### config.mk
export PLATFORM = asap7
export DESIGN_NAME = hazard_ctrl
export DESIGN_NICKNAME = d
export VERILOG_FILES = /design/src/rtl/hazard_ctrl.sv
export SDC_FILE = /design/constraint.sdc
export NUM_CORES = 1
export LEC_CHECK = 0
export BUFFER_PORTS_ARGS = -buffer_cell BUFx2_ASAP7_75t_R
export CORE_MARGIN = 3
export CORE_UTILIZATION = 45
export CORNER = BC
export DETAILED_ROUTE_END_ITERATION = 12
export MAX_ROUTING_LAYER = M5
export PLACE_DENSITY = 0.73
export SLEW_MARGIN = 20
export SYNTH_ARGS = -nofsm -noshare
export SYNTH_HDL_FRONTEND = slang
export SYNTH_SLANG_ARGS = --single-unit
### constraint.sdc
# times in ps, capacitances in fF
create_clock -name clk -period 320 [get_ports clk]
set_input_delay 32 -clock clk [delete_from_list [all_inputs] [get_ports clk]]
set_output_delay 32 -clock clk [all_outputs]
set_load 5 [all_outputs]
### src/rtl/hazard_ctrl.sv
// Pipeline hazard/stall controller: load-use bubbles, branch flushes, memory freezes, halt.
// Optional performance counters are built when HAZARD_PERF_EN is defined.
module hazard_ctrl #(
   parameter int unsigned REG_W      = 4,
   parameter int unsigned WAIT_LIMIT = 255,
   parameter int unsigned CNT_W      = 16
) (
   input  logic             clk,
   input  logic             rst_n,
   input  logic [REG_W-1:0] if_id_regrs,
   input  logic [REG_W-1:0] if_id_regrt,
   input  logic             if_id_use_rs,
   input  logic             if_id_use_rt,
   input  logic             id_ex_memread,
   input  logic [REG_W-1:0] id_ex_regdest,
   input  logic             ex_branch_taken,
   input  logic             mem_busy,
   input  logic             wb_halt,
   output logic             pc_write,
   output logic             if_id_write,
   output logic             if_id_flush,
   output logic             id_ex_write,
   output logic             id_ex_bubble,
   output logic             ex_mem_write,
   output logic             mem_wb_write,
   output logic             halted,
   output logic             wait_err,
   output logic [CNT_W-1:0] stall_cycles,
   output logic [CNT_W-1:0] flush_count
);

   typedef enum logic [1:0] {StRun, StMemWait, StHalted} state_e;

   localparam logic [15:0] WaitLimit = 16'(WAIT_LIMIT);

   state_e      state_q, state_d;
   logic [15:0] wait_cnt_q, wait_cnt_d;
   logic        wait_err_q, wait_err_d;
   logic        load_use;

   assign load_use = id_ex_memread && (id_ex_regdest != '0) &&
                     ((if_id_use_rs && (id_ex_regdest == if_id_regrs)) ||
                      (if_id_use_rt && (id_ex_regdest == if_id_regrt)));

   always_ff @(posedge clk or negedge rst_n) begin
      if (!rst_n) begin
         state_q    <= StRun;
         wait_cnt_q <= '0;
         wait_err_q <= 1'b0;
      end else begin
         state_q    <= state_d;
         wait_cnt_q <= wait_cnt_d;
         wait_err_q <= wait_err_d;
      end
   end

   always_comb begin
      state_d    = state_q;
      wait_cnt_d = wait_cnt_q;
      wait_err_d = wait_err_q;
      case (state_q)
         StRun, StMemWait: begin
            if (wb_halt) begin
               state_d = StHalted;
            end else if (mem_busy) begin
               state_d = StMemWait;
               if (state_q == StRun) begin
                  wait_cnt_d = 16'd1;
               end else if (wait_cnt_q != 16'hFFFF) begin
                  wait_cnt_d = wait_cnt_q + 16'd1;
               end
               // Flags on the busy cycle whose count reaches the limit.
               if (wait_cnt_d >= WaitLimit) begin
                  wait_err_d = 1'b1;
               end
            end else begin
               state_d    = StRun;
               wait_cnt_d = '0;
            end
         end
         StHalted: state_d = StHalted;
         default:  state_d = StRun;
      endcase
   end

   always_comb begin
      pc_write     = 1'b1;
      if_id_write  = 1'b1;
      id_ex_write  = 1'b1;
      ex_mem_write = 1'b1;
      mem_wb_write = 1'b1;
      if_id_flush  = 1'b0;
      id_ex_bubble = 1'b0;
      if (!rst_n || (state_q == StHalted) || wb_halt || mem_busy) begin
         pc_write     = 1'b0;
         if_id_write  = 1'b0;
         id_ex_write  = 1'b0;
         ex_mem_write = 1'b0;
         mem_wb_write = 1'b0;
      end else if (ex_branch_taken) begin
         // The hazarding instruction is wrong-path, so the flush wins.
         if_id_flush  = 1'b1;
         id_ex_bubble = 1'b1;
      end else if (load_use) begin
         pc_write     = 1'b0;
         if_id_write  = 1'b0;
         id_ex_bubble = 1'b1;
      end
   end

   assign halted   = (state_q == StHalted);
   assign wait_err = wait_err_q;

`ifdef HAZARD_PERF_EN
   logic [CNT_W-1:0] stall_q, flush_q;
   logic             stall_evt;

   // pc_write is low exactly on halt, freeze and load-use cycles; drop the halt ones.
   assign stall_evt = !pc_write && !wb_halt && (state_q != StHalted);

   always_ff @(posedge clk or negedge rst_n) begin
      if (!rst_n) begin
         stall_q <= '0;
         flush_q <= '0;
      end else begin
         if (stall_evt && (stall_q != '1)) begin
            stall_q <= stall_q + 1'b1;
         end
         if (if_id_flush && (flush_q != '1)) begin
            flush_q <= flush_q + 1'b1;
         end
      end
   end

   assign stall_cycles = stall_q;
   assign flush_count  = flush_q;
`else
   assign stall_cycles = '0;
   assign flush_count  = '0;
`endif

endmodule

# Yosys cells after proc, flatten, opt, wreduce, memory -nomap -nowiden
# Cells that the tools add are included.
# op_classes
shifts	0
bitwise_logic	1
multipliers	0
muxes	18
addsub	1
n_eq_ne	5
reduce_logical	14
div	0
magnitude_cmp	1
# ops
cell	count
$mux 16	6
$add 16x1->16 const B	1
$ge 16x8->1 const B	1
$ne 16x16->1 const B	1
$mux 1	10
$eq 4x4->1	2
$logic_and 1x1->1	4
$logic_or 1x1->1	4
$pmux 2 s2	1
$reduce_and 4->1	1
$reduce_bool 4->1	1
$eq 2x1->1 const B	1
$eq 2x2->1 const B	1
$logic_not 2->1	1
$mux 2	1
$reduce_and 2->1	1
$reduce_or 2->1	1
$logic_not 1->1	1
$not 1->1	1
# totals
wordCells	43
inputBits	20
mem_bits_ro	0
memories	0
ram_bits	0
latchBits	0
regBits	19
out_inout_bits	41

# Depth between registers and ports, before layout
# Gate-level depths: netlist of run 1.
# depth
ltp_word	8
depth_mapped	7
depth_no_buf	6

# Least setup slack after synthesis of run 1
# Ideal clock, no wire load.
# synth_timing
kind	reg-to-reg
startpoint	register wait_cnt_q[1]
endpoint	register wait_err_q (netlist: wait_err)
synth_period_minus_slack_ps	240.6
arrival_time_ps	235.3
path_stages_with_launch	7
setup_time_ps	5.3
required_time_ps	314.7
slack_ps	79.4
n_path_buf	0
path_cell_list	DFFASRHQNx1 -> OR5x2 -> OR4x2 -> OR4x1 -> AO221x1 -> OR5x1 -> AO21x2
# synth_between
elab_chain_cells	8
word_cells_on_any_way	9
cone_classes	1 x add/sub; 1 x order compare; 1 x eq/ne; 5 x mux; 1 x reduce/logical
# synth_lines
item	line_no	source
start, declared	37	logic [15:0] wait_cnt_q, wait_cnt_d;
start signal, assigned	52	wait_cnt_q <= wait_cnt_d;
$add 16x1->16 or $ne 16x16->1 (tied branches)	70, 69	
$mux 16 *	69	end else if (wait_cnt_q != 16'hFFFF) begin
$mux 16 *	67	if (state_q == StRun) begin
$mux 16 *	65	end else if (mem_busy) begin
$mux 16 *	63	if (wb_halt) begin
$mux 16 *	61	case (state_q)
$ge 16x8->1 *	73	if (wait_cnt_d >= WaitLimit) begin
$reduce_and 4->1 (no source line) *	-	
end signal, assigned	53	wait_err_q <= wait_err_d;
end, declared	38	logic wait_err_q, wait_err_d;
# Every way passes the cells marked *; elsewhere a longest branch is shown, timed or not. The select of a mux whose other input is x is not followed.
# A chain may end at the register's enable or synchronous reset.

# Final worst setup path of run 1
# layout_timing
startpoint	register wait_cnt_q[0]
endpoint	register wait_err_q (netlist: wait_err)
# Same word-level chain as after synthesis.

==> results of run 1 <==
## worst paths after layout
check | endpoint | depth (start not counted)
max | wait_err | 6
min | wait_cnt_q[7] | 1
max reg2reg | wait_err | 6
min reg2reg | wait_cnt_q[2] | 1
max in group asynchronous | wait_cnt_q[9] | 1
min in group clk | state_q[1] | 2
## cell usage in the layout (no fill, tap or decap), types with 2 or more instances in the layout
master        n
TIELOx1      32
OR4x1         5
NAND2x1       8
AO221x1       2
AND2x2        3
AOI21x1       3
OAI21x1       7
OA211x2       2
OAI22x1       3
OR3x2         3
AND5x1        2
BUFx2        31
XNOR2x2      11
AO21x1       16
OR5x1         2
DFFASRHQNx1  19
TIEHIx1      19
AO32x1        5
INVx1        14
OR3x1         5
OA21x2        8
NOR2x1        5
## kinds of logic (layout without fill, tap and decap cells)
family | after synthesis | count (layout)
buffers and inverters | 55 | 46
AO/OA/AOI/OAI | 48 | 48
AND/OR/NAND/NOR | 39 | 39
flip-flops | 19 | 19
XOR/XNOR | 12 | 12
other | 2 | 51
## worst reg2reg max path, stage delays in order, from the launching register on
cell and delay, ps:
DFFASRHQNx1 62, OR5x2 51, OR4x2 43, OR4x1 28, AO221x1 20, OR5x1 31, AO21x2 17
## cell type report
class / instances / area, um2
clock buffers: 4 / 0.452
fillers: 291 / 21.9
inverters: 14 / 0.612
multi-input cells: 99 / 11.1
flip-flops and latches: 19 / 7.20
well taps: 50 / 1.46
tie cells: 51 / 2.23
repair buffers: 28 / 2.04
## through the flow
| step | util (%) | cells | instance area, um2 | worst slack, ps | hold slack (ps) |
|---|---|---|---|---|---|
| after floorplan | - | 224 | 24.3 | 79.4 | 15.1 |
| after global placement | 52.5 | 261 | 24.7 | 72.1 | 41.9 |
| after detailed placement | 52.5 | 261 | 24.7 | 69.8 | 42.3 |
| after CTS | 53.5 | 265 | 25.1 | 68.1 | 1.24 |
| after global routing | 53.5 | 265 | 25.1 | 62.9 | 1.02 |
| final | 53.5 | 265 | 25.1 | 67.3 | 1.49 |
## power groups by stage
stage	Sequential, W	Combinational (W)	Clock [W]
6_report	0.0000749	0.0000987	0.0000634
3_5_place_dp	0.0000769	0.0000983	0
4_1_cts	0.0000750	0.0000985	0.0000654
3_3_place_gp	0.0000765	0.0000978	0
2_1_floorplan	0.0000677	0.000106	0
5_1_grt	0.0000755	0.000104	0.0000684
## state kept, by name (all words and copies together), names as in the netlist
signal,cells
wait_cnt_q,16
state_q,2
wait_err,1
## routing by layer
layer,track usage [%],wire (um),up-vias
M3,7.99,254,126
M6,-,0,0
M2,6.88,162,842
M1,-,-,602
M5,2.42,59,0
M7,-,0,-
M4,2.69,82,44
==> run metrics, run 1 <==
vias in the first global route=1574; largest family of logic cells by synthesized area=compound AO/OA/AOI/OAI gates; actual slew at the worst max-slew pin=79.1 ps; Critical Path Start=wait_cnt_q[0]; Num CTS Buffers=3; Power Total=0.000237 W; synth cell count leaders=BUFx2, DFFASRHQNx1, AO21x1; global route overflow=0; Crit-path slowest cell=DFFASRHQNx1; VDD IR max=0.00231 V; DR vias/cell=6.09; port bufs=28; ys async rst share=100%; xor/xnor share of the synthesized area=8.68%; sw frac=43.2%; CP peak stage delay=62 ps; worst-skew pair later-pin latency=35 ps; compound-gate portion of the synthesized area=23.3%; Routed WL per cell=2.11 um; WL final=559 um; share of layout cells above drive strength 1=30.2%; CP Buf/Inv Count=0; crit path launch type=register; via count=1614; Clk network pwr share=26.8%; Max Root-Sink Buffers=2; Comb power frac=41.6%; Final TNS setup=0 ps; num ports=61; NetSw=0.000102 W; first-pass iteration count of the detailed router=4; Fmax=3.96 GHz; maximum fanout along the worst path=7; Tcrit/Tclk final=79.0%; CP arrival=286 ps; core area=47.0 um2; number of core rows=25; cts repair resizes=0; Lkg Pwr=12.5 nW; crit-path cells=OR5x2 > OR4x2 > OR4x1 > AO221x1 > OR5x1 > AO21x2; Unique masters post-synth=34; CTS clk-pin slew, worst paths=27 ps; DRC Markers=0; drt initial violations=48; GRT Util Overall=5.29%; setup slack, reg-to-reg=67 ps; register area share after synthesis=32.5%; Worst slew margin=75.3%; # Post-CTS Setup Buffers=0; Worst path top cell family by delay=simple AND/OR/NAND/NOR gates; n_diodes=0; Power Density=9430 mW/mm2; Setup CP Type=register to register; synth top area cells=DFFASRHQNx1, BUFx2, XNOR2x2, AO21x1, OA21x2; MaxCap Viol Count=0; starting density of the core=47.2%; Die Y=13.0 um; Mean Syn Cell Area=0.127 um2; cell with the most instances after synthesis=BUFx2; Tightest Hold Check Type=input port to asynchronous set/reset pin; Layout area overhead=13.3%; yosys warns=1; worst r2r src=wait_cnt_q[0]; area of the mapped netlist=22.2 um2; largest area contributor in the netlist=DFFASRHQNx1; Hold Vio Cnt, Final=0; DPL Wire Length=476 um; sequential power share=31.6%; Die Area=170 um2; Setup-failing EPs final=0; min cycle time layout=253 ps; clock skew=3.88 ps; Worst setup EP type=register; outcome=finished, final reports clean; largest net degree at the start of global routing=21; die width=13.0 um; global placer's final weighted congestion=0.517; Adder-Cell Fraction of Synth Area=0%; H-tree depth=1; post-synthesis simple-gate area fraction=18.2%; first-pass GRT wire length=858 um; clk sinks=19; unrepaired setup endpoints after global routing=false; final net count=236; Antenna Violating Nets Remaining=0; dominant synthesized flop cell=DFFASRHQNx1; Internal=0.000135 W; CTS tree=built; Worst Path Required=353 ps; Yosys top cell area share=32.5%; clock root buffer=BUFx2; cells after synthesis=175; Final Max Tran Viols=0; Yosys reg bits=19; hold buffers post-CTS=0
No activity file was read; power rests on OpenSTA's default activity.
==> inputs of run 2 (changes only) <==
==> constraint.sdc (replaced) <==
# times in ps, capacitances in fF
create_clock -name clk -period 259 [get_ports clk]
set_input_delay 25.9 -clock clk [delete_from_list [all_inputs] [get_ports clk]]
set_output_delay 25.9 -clock clk [all_outputs]
set_load 5 [all_outputs]
==> run 2 against run 1 <==
Net effect:
- clock skew is 1.3 ps lower
- first-iteration DRC count fell by 60%
- register-to-register slack lost 53 ps
- global-route usage decreased by 0.31 points
- worst hold slack better by 2.8 ps
- clock-buffer cell count did not move
- via count up 0.37%
- worst setup slack got worse by 53 ps
- routed wire length is 2.0% lower
- final area up 2.4%
- maximum frequency is 3.2% higher
- clock power shrank 12%
==> run metrics, run 2 (same netlist as run 1, synthesis figures left out) <==
Crit-path slowest cell=DFFASRHQNx1; vias in the first global route=1488 (-5.5%); first-pass iteration count of the detailed router=4 (unchanged); setup slack, reg-to-reg=14 ps (-53 ps); WL final=548 um (-2.0%); via count=1620 (+0.37%); Worst path top cell family by delay=simple AND/OR/NAND/NOR gates; Num CTS Buffers=3 (unchanged); clock skew=2.56 ps (-1.32 ps); number of core rows=25 (unchanged); Hold Vio Cnt, Final=0 (unchanged); Max Root-Sink Buffers=2 (unchanged); Layout area overhead=16.1%; Power Total=0.000275 W (+16%); num ports=61 (unchanged); area occupied by multi-input gates=11.1 um2 (unchanged); clock root buffer=BUFx2; Tightest Hold Check Type=input port to register; Setup-failing EPs final=0 (unchanged); Power Density=10700 mW/mm2 (+13%); MaxCap Viol Count=0 (unchanged); Worst slew margin=74.0% (-1.3 points); commonest non-fill, non-tap cell in the layout=BUFx2; maximum fanout along the worst path=6 (-1); core area=47.0 um2 (unchanged); CP Buf/Inv Count=0 (unchanged); CP arrival=276 ps (-9 ps); Worst setup EP type=register; CP peak stage delay=53 ps (-9 ps); WP depth=6 (unchanged); worst r2r src=wait_cnt_q[4]; VDD IR max=0.00239 V (+3.2%); Worst Path Required=290 ps (-63 ps); clk sinks=19 (unchanged); Non-Filler Instances=274 (+3.4%); crit-path cells=OR5x2 > OR4x2 > OR4x1 > AO221x1 > OR5x1 > AO21x2; most frequent cells in the layout=BUFx2, TIELOx1, DFFASRHQNx1, TIEHIx1, AO21x1; global placer's final weighted congestion=0.527 (+1.9%); Final Max Tran Viols=0 (unchanged); # Post-CTS Setup Buffers=0 (unchanged); Largest Register=wait_cnt_q; die width=13.0 um (unchanged); starting density of the core=47.2% (unchanged); port bufs=28 (unchanged); drt initial violations=19 (-60%); min cycle time layout=245 ps (-7.84 ps); Worst Reg-to-Reg Cells=6 (unchanged); GRT Util Overall=4.98% (-0.31 points); Setup CP Type=register to register; Hold Slack=4.30 ps (+2.81 ps); worst-skew pair later-pin latency=34 ps (about the same); Die Y=13.0 um (unchanged); Seq. cell area=7.20 um2 (unchanged); CTS clk-pin slew, worst paths=25 ps (-2 ps); CP Capture Point=wait_err; outcome=finished, final reports clean; Fmax=4.08 GHz (+3.2%); Lkg Pwr=13.5 nW (+8.3%); Routed WL per cell=2.00 um (-5.2%); DPL Wire Length=473 um (-0.69%); CTS tree=built; H-tree depth=1 (unchanged); final net count=245 (+3.8%); actual slew at the worst max-slew pin=83.2 ps (+4.01 ps); max FFs per register=16 (unchanged); share of layout cells above drive strength 1=33.0% (+2.8 points); DR vias/cell=5.91 (-2.9%); DRC Markers=0 (unchanged); Tcrit/Tclk final=94.6% (+16 points); Post-Place Cells=269 (+3.1%); worst flop-to-flop path endpoint=wait_err; crit path launch type=register; Final TNS setup=0 ps (unchanged); Die Area=170 um2 (unchanged); n_diodes=0 (unchanged); global route overflow=0 (unchanged); Hold Crit Depth=2; first-pass GRT wire length=809 um (-5.7%); Antenna Violating Nets Remaining=0 (unchanged); largest net degree at the start of global routing=21 (unchanged); Fillers=275 (-5.5%); unrepaired setup endpoints after global routing=false; Critical Path Start=wait_cnt_q[4]
## run 2: metrics by stage
stage / setup WS, ps / area (um2) / util [%]
after floorplan: 18.4 / 24.3 / -
after global placement: 19.9 / 25.4 / 54.0
after detailed placement: 18.6 / 25.4 / 54.0
after CTS: 15.7 / 25.7 / 54.8
after global routing: 9.14 / 25.7 / 54.8
final: 14.1 / 25.7 / 54.8
## run 2: final cells by class
| class | count | share of cell area (%) |
|---|---|---|
| multi-input combinational | 99 | 43.3 |
| sequential | 19 | 28.0 |
| timing repair buffer | 37 | 10.9 |
| tie | 51 | 8.66 |
| tap | 50 | 5.66 |
| inverter | 14 | 2.38 |
| clock buffer | 4 | 1.13 |
## run 2: how the worst min path moves through the flow
stage,to,startpoint,slack (ps)
2_1_floorplan,state_q[0],rst_n,9
5_1_grt,state_q[1],wb_halt,3
3_3_place_gp,wait_cnt_q[3],rst_n,36
3_5_place_dp,wait_cnt_q[3],rst_n,37
4_1_cts,state_q[1],wb_halt,4
6_report,state_q[1],wb_halt,4
## run 2: repair_timing
action / in CTS / in global routing
hold buffers: 1 / 0
hold endpoints to repair: 19 / 0
resized for setup: 0 / 0
## run 2: where the power goes
part           switching (W)  total (W)  leakage [nW]  internal, W
Clock              0.0000349  0.0000556         0.174    0.0000207
Combinational      0.0000809   0.000132          11.4    0.0000514
Sequential        0.00000903  0.0000867          1.93    0.0000777
Total               0.000125   0.000275          13.5     0.000150
## run 2: routing by layer
layer	wire length, um	track usage (%)
M2	169	6.92
M3	241	7.12
M4	71	2.43
M5	65	2.40
M6	0	-
M7	0	-
==> inputs of run 3 (changes only) <==
--- a/config.mk
+++ b/config.mk
@@ -11,7 +11,7 @@
 export CORNER = BC
 export DETAILED_ROUTE_END_ITERATION = 12
 export MAX_ROUTING_LAYER = M5
-export PLACE_DENSITY = 0.73
+export PLACE_DENSITY = 0.76
 export SLEW_MARGIN = 20
 export SYNTH_ARGS = -nofsm -noshare
 export SYNTH_HDL_FRONTEND = slang
==> run 3 against run 2 <==
Net effect:
- final area up 0.62%
- non-clock buffer count unchanged
- global-route usage up 0.11 points
- first-iteration DRC count up 84%
- clock power up 41%
- register-to-register slack better by 3 ps
- die area unchanged
- maximum frequency up 1.2%
- via count up 2.4%
- clock-buffer cell count unchanged
==> run metrics, run 3 (same netlist as run 1, synthesis figures left out) <==
# Post-CTS Setup Buffers=0 (unchanged); crit-path cells=OR5x2 > OR4x2 > OR4x1 > AO221x1 > OR5x1 > AO21x2; DR vias/cell=6.05 (+2.4%); Largest Register=wait_cnt_q; Hold Vio Cnt, Final=0 (unchanged); DRC Markers=0 (unchanged); Tightest Hold Check Type=input port to register; Hold Slack=3.93 ps (-0.376 ps); worst-skew pair later-pin latency=35 ps (about the same); M3 routed wirelength=251 um (+4.1%); CP arrival=278 ps (+2 ps); MaxCap Viol Count=0 (unchanged); Setup CP Type=register to register; via count=1659 (+2.4%); Die Y=13.0 um (unchanged); CP peak stage delay=53 ps (about the same); H-tree depth=1 (unchanged); crit path launch type=register; Post-Place Cells=269 (unchanged); Final Max Tran Viols=0 (unchanged); DPL Wire Length=472 um (about the same); max layer used=M5; unrepaired setup endpoints after global routing=false; Tcrit/Tclk final=93.4% (-1.1 points); clk sinks=19 (unchanged); Worst setup EP type=register; Power Density=11500 mW/mm2 (+7.5%); WL M4=75 um (+5.6%); clock root buffer=BUFx2; Worst Path Required=295 ps (+5 ps); Fillers=271 (-1.5%); actual slew at the worst max-slew pin=80.2 ps (-2.97 ps); share of layout cells above drive strength 1=33.0% (unchanged); Final TNS setup=0 ps (unchanged); die width=13.0 um (unchanged); Routed WL per cell=2.03 um (+1.3%); largest net degree at the start of global routing=21 (unchanged); VDD IR max=0.00313 V (+31%); Lkg Pwr=13.7 nW (+1.4%); GRT Util Overall=5.08% (+0.11 points); num ports=61 (unchanged); Routed M2 length=165 um (-2.4%); CTS clk-pin slew, worst paths=27 ps (+3 ps); n_diodes=0 (unchanged); global route overflow=0 (unchanged); CTS tree=built; first-pass GRT wire length=839 um (+3.7%); Power Total=0.000297 W (+8.2%); hold buffers post-CTS=1 (unchanged); min cycle time layout=242 ps (-2.89 ps); most frequent cells in the layout=TIELOx1, BUFx2, DFFASRHQNx1, TIEHIx1, AO21x1; number of core rows=25 (unchanged); port bufs=28 (unchanged); Util after Layout=55.1% (+0.34 points); Max Root-Sink Buffers=2 (unchanged); Layout area overhead=16.8%; final net count=245 (unchanged); clock skew=3.89 ps (+1.33 ps); Die Area=170 um2 (unchanged); core area=47.0 um2 (unchanged); starting density of the core=47.2% (unchanged); WL final=555 um (+1.3%); outcome=finished, final reports clean; Setup-failing EPs final=0 (unchanged); maximum fanout along the worst path=6 (unchanged); global placer's final weighted congestion=0.543 (+3.2%); CP Buf/Inv Count=0 (unchanged); Crit-path slowest cell=DFFASRHQNx1; drt initial violations=35 (+16); Num CTS Buffers=3 (unchanged); Worst path top cell family by delay=simple AND/OR/NAND/NOR gates; Antenna Violating Nets Remaining=0 (unchanged); cts repair resizes=0 (unchanged); max FFs per register=16 (unchanged); first-pass iteration count of the detailed router=2 (-2); Worst slew margin=74.9% (+0.93 points); vias in the first global route=1573 (+5.7%); Non-Filler Instances=274 (unchanged); Fmax=4.13 GHz (+1.2%)
## run 3: cell types whose count changed in the layout (fill, tap and decap cells not counted)
cell    previous run  this run
BUFx12             0         1
BUFx2             33        32
## run 3: layout make-up
class                           instances  area (um2)  area share [%]
Multi-Input combinational cell         99        11.1            43.0
Sequential cell                        19        7.20            27.8
Clock buffer                            4       0.452            1.74
Inverter                               14       0.612            2.36
Tap cell                               50        1.46            5.63
Tie cell                               51        2.23            8.61
Timing Repair Buffer                   37        2.81            10.9
## run 3: metal layers
layer / vias to the layer above / track usage [%]
M3: 130 / 7.50
M4: 43 / 2.52
M7: - / -
M5: 0 / 2.37
M2: 866 / 6.83
M6: 0 / -
M1: 620 / -
## run 3: power by group
group / switching, W / leakage [nW] / internal (W)
clock: 0.0000368 / 0.359 / 0.0000418
sequential: 0.00000914 / 1.93 / 0.0000777
combinational: 0.0000802 / 11.4 / 0.0000514
total: 0.000126 / 13.7 / 0.000171
## run 3: path summary, 6_finish.rpt
check | start | endpoint | slack, ps | cells past startpoint
min reg2reg | wait_cnt_q[15] | wait_cnt_q[15] | 44 | 1
max reg2reg | wait_cnt_q[4] | wait_err | 17 | 6
max | wait_cnt_q[4] | wait_err | 17 | 6
min | wb_halt | state_q[1] | 4 | 2
max in group asynchronous | rst_n | wait_cnt_q[13] | 235 | 2
min in group asynchronous | rst_n | wait_cnt_q[0] | 7 | 2
## run 3: stage by stage
step / area (um2) / worst slack (ps)
floorplan: 24.3 / 18.4
global placement: 25.4 / 20.4
detailed placement: 25.4 / 19.1
CTS: 25.9 / 17.7
global route: 25.9 / 13.2
finish: 25.9 / 17.0
